<file path="src/rtl/mem_harvard_arbiter.sv">
// Shares one single-port memory between the instruction and data ports of a Harvard CPU.
// Optional ARB_ROUND_ROBIN_EN: alternate grants on conflict instead of fixed data priority.
module mem_harvard_arbiter #(
    parameter int ADDR_W = 32,
    parameter int DATA_W = 32
) (
    input  logic                clk,
    input  logic                reset_n,

    input  logic [ADDR_W-1:0]   i_address,
    input  logic                i_read,
    output logic [DATA_W-1:0]   i_readdata,
    output logic                i_waitrequest,

    input  logic [ADDR_W-1:0]   d_address,
    input  logic                d_read,
    input  logic                d_write,
    input  logic [DATA_W-1:0]   d_writedata,
    input  logic [DATA_W/8-1:0] d_byteenable,
    output logic [DATA_W-1:0]   d_readdata,
    output logic                d_waitrequest,

    output logic [ADDR_W-1:0]   m_address,
    output logic                m_read,
    output logic                m_write,
    output logic [DATA_W-1:0]   m_writedata,
    output logic [DATA_W/8-1:0] m_byteenable,
    input  logic [DATA_W-1:0]   m_readdata,
    input  logic                m_waitrequest
);

    localparam int BE_W = DATA_W / 8;

    typedef enum logic [2:0] {
        IDLE   = 3'd0,
        BUSY_I = 3'd1,
        BUSY_D = 3'd2,
        RESP_I = 3'd3,
        RESP_D = 3'd4
    } state_t;

    state_t              state_q, state_d;
    logic [ADDR_W-1:0]   m_address_q, m_address_d;
    logic                m_read_q, m_read_d;
    logic                m_write_q, m_write_d;
    logic [DATA_W-1:0]   m_writedata_q, m_writedata_d;
    logic [BE_W-1:0]     m_byteenable_q, m_byteenable_d;
    logic [DATA_W-1:0]   i_readdata_q, i_readdata_d;
    logic [DATA_W-1:0]   d_readdata_q, d_readdata_d;

    logic                i_req;
    logic                d_req;
    logic                grant_d;

    assign i_req = i_read;
    assign d_req = d_read | d_write;

`ifdef ARB_ROUND_ROBIN_EN
    // last_grant_q = 1 means the data port was granted most recently
    logic last_grant_q, last_grant_d;

    always_comb begin
        grant_d = d_req && !(i_req && last_grant_q);
    end
`else
    always_comb begin
        grant_d = d_req;
    end
`endif

    always_comb begin
        state_d        = state_q;
        m_address_d    = m_address_q;
        m_read_d       = m_read_q;
        m_write_d      = m_write_q;
        m_writedata_d  = m_writedata_q;
        m_byteenable_d = m_byteenable_q;
        i_readdata_d   = i_readdata_q;
        d_readdata_d   = d_readdata_q;
`ifdef ARB_ROUND_ROBIN_EN
        last_grant_d   = last_grant_q;
`endif

        case (state_q)
            IDLE: begin
                if (grant_d) begin
                    // a simultaneous read+write is carried out as a write
                    m_address_d    = d_address;
                    m_writedata_d  = d_writedata;
                    m_byteenable_d = d_byteenable;
                    m_write_d      = d_write;
                    m_read_d       = !d_write;
                    state_d        = BUSY_D;
`ifdef ARB_ROUND_ROBIN_EN
                    last_grant_d   = 1'b1;
`endif
                end else if (i_req) begin
                    m_address_d    = i_address;
                    m_byteenable_d = '1;
                    m_write_d      = 1'b0;
                    m_read_d       = 1'b1;
                    state_d        = BUSY_I;
`ifdef ARB_ROUND_ROBIN_EN
                    last_grant_d   = 1'b0;
`endif
                end
            end

            BUSY_I: begin
                if (!m_waitrequest) begin
                    i_readdata_d = m_readdata;
                    m_read_d     = 1'b0;
                    m_write_d    = 1'b0;
                    state_d      = RESP_I;
                end
            end

            BUSY_D: begin
                if (!m_waitrequest) begin
                    if (m_read_q) begin
                        d_readdata_d = m_readdata;
                    end
                    m_read_d  = 1'b0;
                    m_write_d = 1'b0;
                    state_d   = RESP_D;
                end
            end

            RESP_I, RESP_D: begin
                state_d = IDLE;
            end

            default: begin
                m_read_d  = 1'b0;
                m_write_d = 1'b0;
                state_d   = IDLE;
            end
        endcase
    end

    always_ff @(posedge clk) begin
        if (!reset_n) begin
            state_q        <= IDLE;
            m_address_q    <= '0;
            m_read_q       <= 1'b0;
            m_write_q      <= 1'b0;
            m_writedata_q  <= '0;
            m_byteenable_q <= '0;
            i_readdata_q   <= '0;
            d_readdata_q   <= '0;
`ifdef ARB_ROUND_ROBIN_EN
            last_grant_q   <= 1'b1;
`endif
        end else begin
            state_q        <= state_d;
            m_address_q    <= m_address_d;
            m_read_q       <= m_read_d;
            m_write_q      <= m_write_d;
            m_writedata_q  <= m_writedata_d;
            m_byteenable_q <= m_byteenable_d;
            i_readdata_q   <= i_readdata_d;
            d_readdata_q   <= d_readdata_d;
`ifdef ARB_ROUND_ROBIN_EN
            last_grant_q   <= last_grant_d;
`endif
        end
    end

    // a port is released only in its own response cycle
    assign i_waitrequest = i_req && (state_q != RESP_I);
    assign d_waitrequest = d_req && (state_q != RESP_D);

    assign i_readdata    = i_readdata_q;
    assign d_readdata    = d_readdata_q;
    assign m_address     = m_address_q;
    assign m_read        = m_read_q;
    assign m_write       = m_write_q;
    assign m_writedata   = m_writedata_q;
    assign m_byteenable  = m_byteenable_q;

endmodule

</file>
<file path="config.mk">
export PLATFORM = asap7
export DESIGN_NAME = mem_harvard_arbiter
export DESIGN_NICKNAME = d
export VERILOG_FILES = /design/src/rtl/mem_harvard_arbiter.sv
export SDC_FILE = /design/constraint.sdc
export NUM_CORES = 1
export LEC_CHECK = 0
export BUFFER_PORTS_ARGS = -buffer_cell BUFx4_ASAP7_75t_R
export CORE_AREA = 0.5 0.5 13.9 14.1
export CORNER = TC
export DETAILED_ROUTE_END_ITERATION = 8
export DIE_AREA = 0 0 14.4 14.6
export HOLD_SLACK_MARGIN = 10.0
export PLACE_DENSITY = 0.79
export SETUP_SLACK_MARGIN = 15.0
export SKIP_LAST_GASP = 1
export SYNTH_ARGS = -nofsm -noshare
export SYNTH_HDL_FRONTEND = slang
export SYNTH_SLANG_ARGS = --single-unit
</file>
<file path="constraint.sdc">
# times in ps, capacitances in fF
create_clock -name clk -period 310 [get_ports clk]
set_input_delay 46.5 -clock clk [delete_from_list [all_inputs] [get_ports clk]]
set_output_delay 46.5 -clock clk [all_outputs]
set_load 0.5 [all_outputs]
</file>
==> summary.md, run 1 <==
| Metric | Value |
|---|---|
| Status | finished, final reports clean |
| Flop2flop setup slack | 24 ps |
| GP Congestion | about 0.57 |
| Final Hold Viols | 0 |
| Die Span Y | 14.6 um |
| Max-cap violations | 0 |
| Via/cell ratio | 6.35 |
| IO buf count | 273 |
| CP required | 264 ps |
| Number of buffers created by CTS | 17 |
| #FFs+latches synth | 137 |
| Maximum vdd drop | 0.00496 V |
| Clk sinks | 137 |
| Most frequent cells in the layout | BUFx4, INVx1, DFFHQNx1 |
| Worst EP arrival | 248 ps |
| Largest net degree at the start of global routing | 65 |
| Share of layout cells above drive strength 1 | 0.556 |
| Die Area | 210 sq um |
| Final count of negative-setup-slack endpoints | 0 |
| Fill count | 851 |
| Hold-critical path depth | 3 |
| Critical path launch point type | register |
| Leak Pwr | 130 nW |
| Std cell rows | 50 |
| Clk Latency, worst-skew pair | 82 ps |
| Worst-margin pin slew | 119 ps |
| Syn Area/Cell | 0.127 sq um |
| Wire length per cell | 1.76 um |
| Post-route ant nets | 0 |
| Number of remaining DRC errors | 0 |
| Distinct cells, synth | 26 |
| Syn Inst Count | 691 |
| Initial DRC Count | 214 |
| Min-delay worst type | primary input to register |
| Crit-path slowest cell | DFFHQNx2 |
| Warning count from the yosys run | 1 |
| Critical Path Sink Type | output port |
| Skew final | 4.67 ps |
| Grt ovf | 0 |
| Hold path start | d_write |
| Hold EP | m_write |
| RSZ-0062 raised after global routing | true |
| Slew Viols, Final | 0 |
| Most common cell after layout, fill and taps aside | BUFx4 |
| Clock transition at the registers of the reported paths | 15 ps |
| Mapped Nets | 829 |
| M4 Wirelength | between 200 and 250 um |
| Total GRT Usage | 0.115 |
| PwrDens | 13800 nW/um^2 |
| Tcrit/Tclk final | 0.950 |
| Pre-antenna DRT Iters | 3 |
| Worst reg2reg path endpoint | m_writedata[31] |
| Worst rel slew slack | 0.627 |
| Final setup margin | 15.5 ps |
| Starting Density | 0.486 |
| Fin crit period | 294 ps |
| Final setup TNS | 0 ps |
| Clock Tree Root | BUFx4 |
| Vias in the first global route | 6856 |
| CTS Buffer Depth | 2 |
| Worst-path maximum fanout | 5 |
| Sequential cell area | 40.0 sq um |
| H-tree Lvls | 4 |
| Critical path, cell by cell | NAND2x1 -> OR2x2 -> AND2x2 -> BUFx4 |
| Number of nets in the layout | 1156 |
| Core Area | 180 sq um |
| Crit path kind | register to output port |
| Synthesis-to-finish area growth | 44.1% |
| IO Pins | 274 |
| Post-Place Setup Slack | 30.4 ps |
| DRT M2 WL | 742 um |
| Max Fclk | 3400 MHz |
| Die width | 14.4 um |
| Final WL | roughly 2.0 mm |
| Max incr delay on CP | 70 ps |
| Reg2Reg Depth | 5 |
| Syn Std Cell Area | 87.5 sq um |
| Worst r2r src | state_q[0] |
| WL M3 | 888 um |
| Multi-input logic area | 35.9 sq um |
| Post-DP HPWL | 1.38 mm |
| Sequential fraction of the synthesis area | 0.457 |
| Final Power | 1.75 mW |
| Via Count | a little over 7000 |
| Antenna cells | 0 |
| Global-route wire length before repair | 3.15 mm |
| CTS tree | built |
## cell usage after synthesis
master | number | area [sq um]
BUFx3 | 7 | 0.612
NAND2x2 | 1 | 0.146
BUFx6f | 9 | 1.31
BUFx12f | 4 | 1.05
INVx1 | 138 | 6.04
AND5x1 | 1 | 0.117
AO32x1 | 1 | 0.117
AO22x1 | 1 | 0.131
OR3x1 | 3 | 0.262
INVx3 | 1 | 0.0729
OR2x2 | 2 | 0.175
OA211x2 | 133 | 15.5
BUFx4f | 2 | 0.233
DFFHQNx1 | 137 | 39.9
XOR2x2 | 1 | 0.160
NOR3x1 | 1 | 0.160
AND2x2 | 37 | 3.24
BUFx2 | 34 | 2.48
AND4x1 | 1 | 0.102
AO21x1 | 67 | 5.86
OR5x1 | 1 | 0.117
AOI22x1 | 1 | 0.146
AND3x1 | 3 | 0.262
NAND3x1 | 1 | 0.160
NAND2x1 | 103 | 9.01
NOR2x1 | 1 | 0.0875
## power by group
part / internal (mW) / leakage [nW] / switching, mW
sequential: 0.638 / 30.7 / 0.0373
clock: 0.383 / 8.92 / 0.211
combinational: 0.290 / 90.1 / 0.187
total: 1.31 / 130 / 0.435
## final cells by class
cell class / count / area share
clock inverters: 5 / 0.00347
repair buffers: 363 / 0.279
clock buffers: 27 / 0.0446
well taps: 100 / 0.0231
flip-flops and latches: 137 / 0.317
multi-input cells: 360 / 0.285
inverters: 139 / 0.0484
## worst max path at each step
stage                from              end  slack (ps)  cells past startpoint
3_5_place_dp   state_q[1]  m_byteenable[2]          30                      3
6_report       state_q[1]    d_waitrequest          16                      4
5_1_grt        state_q[1]    d_waitrequest           5                      4
4_1_cts        state_q[1]    d_waitrequest          16                      4
3_3_place_gp   state_q[1]   m_writedata[5]          36                      3
2_1_floorplan  state_q[2]   d_readdata[10]          69                      6
## cell families after synthesis
logic type                count (synthesis)  share of synthesized area
and+or+nand+nor                         155                      0.158
buffers and inverters                   195                      0.135
DFF                                     137                      0.457
AOI/OAI and AO/OA                       203                      0.249
xor gates and xnor gates                  1                    0.00183
## sequential cells by signal, indices dropped and copies added, names as in the netlist
register	flops
d_readdata	32
m_address	32
m_writedata	32
i_readdata	32
m_byteenable	4
m_read	1
m_write	1
state_q	3
## routing by layer
metal,GRT usage,vias to the layer above,part of all wire
M5,0.0428,0,0.057
M2,0.256,3618,0.37
M4,0.0530,158,0.12
M1,-,2900,-
M7,0,-,0
M3,0.212,503,0.45
M6,0,0,0
## timing repair
action	4_1_cts	5_1_grt
hold buffers	70	0
gates cloned	0	1
endpoints found under the setup margin	2	34
pin swaps	2	1
hold endpoints to repair	102	0
gates resized for setup	2	1
setup buffers	5	3
## worst max-delay path: cells and delay by family, from the launching register on
kind | cells | cell delay, ps
simple gates | 3 | 73
buf+inv | 1 | 22
flops | 1 | 70
## through the flow
step / instances / hold WS (ps) / instance area (sq um) / util
CTS: 1127 / 14.7 / 126 / 0.698
global route: 1131 / 12.8 / 126 / 0.700
finish: 1131 / 17.7 / 126 / 0.700
global placement: 1020 / 82.2 / 114 / 0.633
detailed placement: 1020 / 82.0 / 114 / 0.633
floorplan: 691 / 56.9 / 87.5 / -
No activity file was read; power rests on OpenSTA's default activity.
==> run 2: changes to the inputs <==
- CELL_PAD_IN_SITES_DETAIL_PLACEMENT: not set -> 1
- CELL_PAD_IN_SITES_GLOBAL_PLACEMENT: not set -> 2
- CORE_AREA: 0.5 0.5 13.9 14.1 -> 0.5 0.5 17.7 17.9
- DIE_AREA: 0 0 14.4 14.6 -> 0 0 18.2 18.4
==> summary.md, run 2 (synthesized netlist as in run 1, its figures left out) <==
| Metric | Value |
|---|---|
| Max Fclk | 3440 MHz (+1.2%) |
| Most frequent cells in the layout | BUFx4, INVx1, DFFHQNx1 |
| Die width | 18.2 um (+26%) |
| Core Area | 296 sq um (+64%) |
| Status | finished, final reports clean |
| Clock transition at the registers of the reported paths | 21 ps (+7 ps) |
| Slew Viols, Final | 0 (unchanged) |
| Die Area | 335 sq um (+59%) |
| Vias in the first global route | 7100 (+3.6%) |
| Min-delay worst type | primary input to register |
| Most common cell after layout, fill and taps aside | BUFx4 |
| Global-route wire length before repair | 3.46 mm (+10%) |
| Critical Path Sink Type | output port |
| Pre-antenna DRT Iters | 4 (+1) |
| Post-route ant nets | 0 (unchanged) |
| Leak Pwr | 129 nW (-0.59%) |
| Worst rel slew slack | 0.561 (-0.0663) |
| Crit-path leading delay family | simple AND/OR/NAND/NOR gates |
| Total GRT Usage | 0.0809 (-0.0337) |
| Final WL | 2.22 mm (+12%) |
| GP Congestion | 0.535 (-6.7%) |
| Final Hold Viols | 0 (unchanged) |
| Starting Density | 0.296 (-0.190) |
| Initial DRC Count | 172 (-20%) |
| Post-Place Setup Slack | 39.2 ps (+8.84 ps) |
| Number of buffers created by CTS | 17 (unchanged) |
| Die Span Y | 18.4 um (+26%) |
| Crit path kind | register to output port |
| Grt ovf | 0 (unchanged) |
| IO Pins | 274 (unchanged) |
| Final Cell Area | 128 sq um (+1.3%) |
| Worst EP arrival | 245 ps (-3 ps) |
| Fin crit period | 291 ps (-3.38 ps) |
| Number of nets in the layout | 1154 (-0.17%) |
| Crit-path slowest cell | DFFHQNx2 |
| Worst-margin pin slew | 140 ps (+21.2 ps) |
| Critical path, cell by cell | NAND2x1 -> OR2x2 -> AND2x2 -> BUFx4 |
| Final setup TNS | 0 ps (unchanged) |
| Post-DP HPWL | 1.52 mm (+11%) |
| Largest net degree at the start of global routing | 65 (unchanged) |
| Final setup margin | 18.9 ps (+3.38 ps) |
| Max-cap violations | 0 (unchanged) |
| Worst path bufs/invs | 1 (unchanged) |
| Final count of negative-setup-slack endpoints | 0 (unchanged) |
| Max incr delay on CP | 68 ps (-2 ps) |
| CTS Buffer Depth | 2 (unchanged) |
| Synthesis-to-finish area growth | 46.0% |
| H-tree Lvls | 4 (unchanged) |
| RSZ-0062 raised after global routing | true |
| Antenna cells | 0 (unchanged) |
| Share of layout cells above drive strength 1 | 0.556 (about the same) |
| Maximum vdd drop | 0.00357 V (-28%) |
| IO buf count | 273 (unchanged) |
| Worst-path maximum fanout | 4 (-1) |
| Tcrit/Tclk final | 0.939 (-0.0109) |
| Critical path launch point type | register |
| Clock Tree Root | BUFx4 |
| Std cell rows | 64 (+28%) |
| Via Count | 7133 (-0.64%) |
| Skew final | 4.96 ps (+0.282 ps) |
| DP Area | 115 sq um (+0.56%) |
| PwrDens | 13400 nW/um^2 (-3.4%) |
| Number of remaining DRC errors | 0 (unchanged) |
| Clk Latency, worst-skew pair | 83 ps (about the same) |
| Clk sinks | 137 (unchanged) |
| Wire length per cell | 1.92 um (+9.2%) |
| CP required | 264 ps (about the same) |
| CTS tree | built |
| Via/cell ratio | 6.17 (-2.9%) |
## run 2: tightest hold or removal path, cell delays in order
cell,delay [ps]
BUFx2,15
BUFx4,24
OA211x2,30
## run 2: worst paths after layout
path | from | to | slack, ps | depth (start not counted)
max | state_q[1] | d_waitrequest | 19 | 4
min | d_writedata[15] | m_writedata[15] | 14 | 3
max reg2reg | state_q[0] | m_writedata[4] | 25 | 5
min reg2reg | i_readdata[17] | i_readdata[17] | 82 | 2
## run 2: routing by layer
metal / routed length, um / share of wire / vias to the layer above / GRT usage
M7: 0 / 0 / - / 0
M6: 0 / 0 / 0 / 0
M5: 93 / 0.042 / 0 / 0.0262
M4: 258 / 0.12 / 146 / 0.0408
M3: 951 / 0.43 / 449 / 0.144
M2: 915 / 0.41 / 3643 / 0.188
M1: - / - / 2895 / -
## run 2: cell type report
| type | instances | area (sq um) |
|---|---|---|
| fillers | 1870 | 168 |
| flip-flops and latches | 137 | 40.0 |
| multi-input cells | 359 | 35.8 |
| repair buffers | 362 | 35.1 |
| inverters | 139 | 6.11 |
| clock buffers | 20 | 4.13 |
| well taps | 128 | 3.73 |
| clock inverters | 12 | 2.87 |
## run 2: per-stage QoR
step	total power, mW	util	cells	hold WS [ps]
after floorplan	0.977	-	691	56.9
after global placement	1.14	0.388	1046	82.3
after detailed placement	1.14	0.388	1046	82.3
after CTS	1.72	0.431	1155	12.8
after global routing	1.76	0.432	1157	10.4
final	1.71	0.432	1157	14.4
## run 2: timing repair
| action | 4_1_cts | 5_1_grt |
|---|---|---|
| setup endpoints to repair | 2 | 6 |
| setup buffers | 7 | 2 |
| pin swaps | 2 | 2 |
| hold buffers | 70 | 0 |
| hold endpoints to repair | 102 | 0 |
| resized for setup | 3 | 2 |
## run 2: where the power goes
group	internal (mW)	switching, mW	leakage (nW)
Clock	0.305	0.259	8.00
Combinational	0.288	0.184	90.3
Sequential	0.635	0.0367	30.7
Total	1.23	0.479	129
==> run 3: changes to the inputs <==
- BUFFER_PORTS_ARGS: -buffer_cell BUFx4_ASAP7_75t_R -> not set
- CORE_AREA: 0.5 0.5 17.7 17.9 -> 0.5 0.5 15.8 16
- DIE_AREA: 0 0 18.2 18.4 -> 0 0 16.3 16.5
- DONT_BUFFER_PORTS: not set -> 1
- TNS_END_PERCENT: not set -> 50
==> summary.md, run 3 (synthesized netlist as in run 1, its figures left out) <==
| Metric | Value |
|---|---|
| Status | finished, final reports clean |
| Final Hold Viols | 0 (unchanged) |
| Leak Pwr | 105 nW (-19%) |
| Die width | 16.3 um (-10%) |
| Crit path kind | register to register |
| Crit-path slowest cell | OR5x1 |
| Initial DRC Count | 123 (-28%) |
| Clk Latency, worst-skew pair | 82 ps (about the same) |
| Final Power | 1.69 mW (-1.3%) |
| GP Congestion | 0.569 (+6.4%) |
| Max layer used | M5 |
| Clock Tree Root | BUFx4 |
| Most common cell after layout, fill and taps aside | BUFx2 |
| Critical path launch point type | register |
| Worst rel slew slack | 0.202 (-0.359) |
| Die Area | 269 sq um (-20%) |
| Final count of negative-setup-slack endpoints | 0 (unchanged) |
| Min-delay worst type | primary input to register |
| PwrDens | 14900 nW/um^2 (+12%) |
| Maximum vdd drop | 0.00479 V (+34%) |
| Critical Path Sink Type | register |
| Fin crit period | 285 ps (-5.96 ps) |
| Number of remaining DRC errors | 0 (unchanged) |
| Worst-margin pin slew | 255 ps (+115 ps) |
| Crit-path leading delay family | simple AND/OR/NAND/NOR gates |
| Largest net degree at the start of global routing | 140 (+120%) |
| Synthesis-to-finish area growth | 29.1% |
| H-tree Lvls | 4 (unchanged) |
| Post-route ant nets | 0 (unchanged) |
| Final WL | 2.30 mm (+3.4%) |
| Grt ovf | 0 (unchanged) |
| Max-cap violations | 0 (unchanged) |
| Core Area | 234 sq um (-21%) |
| Worst EP arrival | 355 ps (+110 ps) |
| IO buf count | 0 (-100%) |
| Global-route wire length before repair | 3.26 mm (-5.8%) |
| Most frequent cells in the layout | BUFx2, INVx1, DFFHQNx1 |
| Number of nets in the layout | 1072 (-7.1%) |
| DRT M2 WL | 824 um (-9.9%) |
| Post-DP HPWL | 1.38 mm (-9.1%) |
| Die Span Y | 16.5 um (-10%) |
| Number of buffers created by CTS | 17 (unchanged) |
| Max Fclk | 3510 MHz (+2.1%) |
| Via/cell ratio | 6.62 (+7.3%) |
| Std cell rows | 57 (-11%) |
| Slew Viols, Final | 0 (unchanged) |
| Worst path bufs/invs | 4 (+3) |
| Antenna cells | 0 (unchanged) |
| Pre-antenna DRT Iters | 4 (unchanged) |
| CTS tree | built |
| Clock transition at the registers of the reported paths | 15 ps (-6 ps) |
| Tcrit/Tclk final | 0.920 (-0.0192) |
| Starting Density | 0.373 (+0.0776) |
| CTS Buffer Depth | 2 (unchanged) |
| Max incr delay on CP | 78 ps (+9 ps) |
| Critical path, cell by cell | BUFx3 -> INVx3 -> OR5x1 -> BUFx6f -> NAND2x1 -> OA211x2 -> BUFx2 |
| Vias in the first global route | 6586 (-7.2%) |
| M4 Wirelength | 271 um (+5.0%) |
| Wire length per cell | 2.16 um (+13%) |
| Total GRT Usage | 0.0950 (+0.0140) |
| RSZ-0062 raised after global routing | false |
| Worst-path maximum fanout | 17 (+13) |
| Clk sinks | 137 (unchanged) |
| Final setup TNS | 0 ps (unchanged) |
| Via Count | 7020 (-1.6%) |
| CP required | 379 ps (+116 ps) |
| Skew final | 4.63 ps (-0.322 ps) |
| WL M3 | 1.08 mm (+13%) |
| Share of layout cells above drive strength 1 | 0.515 (-0.0406) |
| IO Pins | 274 (unchanged) |
run 3: cell types whose count changed in the layout (fill, tap and decap cells not counted), moves of 2 or more:
| cell | previous run | this run |
|---|---|---|
| BUFx4 | 273 | 1 |
| BUFx2 | 70 | 264 |
| BUFx24 | 1 | 4 |
| CKINVDCx5p33 | 5 | 2 |
| BUFx3 | 13 | 11 |
| CKINVDCx6p67 | 2 | 0 |
| INVx3 | 1 | 3 |
| INVx5 | 3 | 1 |
run 3: cell type report:
class                      count  area (sq um)
clock inverter                 7          1.12
sequential                   137          40.0
timing repair buffer         280          21.1
tap                          114          3.32
fill                        1591           121
clock buffer                  25          5.58
multi-input combinational    359          35.8
inverter                     139          6.11
run 3: worst paths after layout:
| kind | to | depth (start not counted) | from | slack [ps] |
|---|---|---|---|---|
| setup / recovery | d_readdata[30] | 7 | state_q[0] | 25 |
| hold / removal | state_q[2] | 4 | m_waitrequest | 13 |
| setup reg to reg | d_readdata[30] | 7 | state_q[0] | 25 |
| hold reg to reg | m_address[10] | 2 | m_address[10] | 83 |
run 3: worst reg2reg max path, delay by kind of cell, from the launching register on:
kind            cells  stage delay (ps)
compound gates      1               27
buf+inv             4               96
flops               1               55
simple gates        2               94
run 3: what timing repair did:
action / in CTS / in global routing
endpoints found under the hold margin: 137 / 79
setup endpoints to repair: 0 / 31
hold buffers: 161 / 102
setup buffers: 0 / 1
run 3: power breakdown:
| group | total (mW) | internal (mW) | leakage (nW) | switching, mW |
|---|---|---|---|---|
| logic | 0.383 | 0.204 | 64.6 | 0.179 |
| clock network | 0.626 | 0.393 | 9.35 | 0.233 |
| registers | 0.677 | 0.637 | 30.7 | 0.0399 |
run 3: metal layers:
metal  global-route usage  vias to the layer above
M5                 0.0289                        0
M6                      0                        0
M7                      0                        -
M1                      -                     2731
M2                  0.200                     3615
M3                  0.189                      514
M4                 0.0480                      160
run 3: metrics by stage:
| step | hold slack, ps | cell area [sq um] | std cells | setup slack [ps] | util |
|---|---|---|---|---|---|
| 5_1_grt | 10.1 | 113 | 1061 | 17.1 | 0.482 |
| 3_3_place_gp | 57.8 | 86.9 | 765 | 45.9 | 0.371 |
| 2_1_floorplan | 56.9 | 87.5 | 691 | 68.9 | - |
| 6_report | 13.2 | 113 | 1061 | 24.9 | 0.482 |
| 3_5_place_dp | 58.8 | 86.9 | 765 | 40.6 | 0.371 |
| 4_1_cts | -22.8 | 105 | 958 | 16.3 | 0.450 |
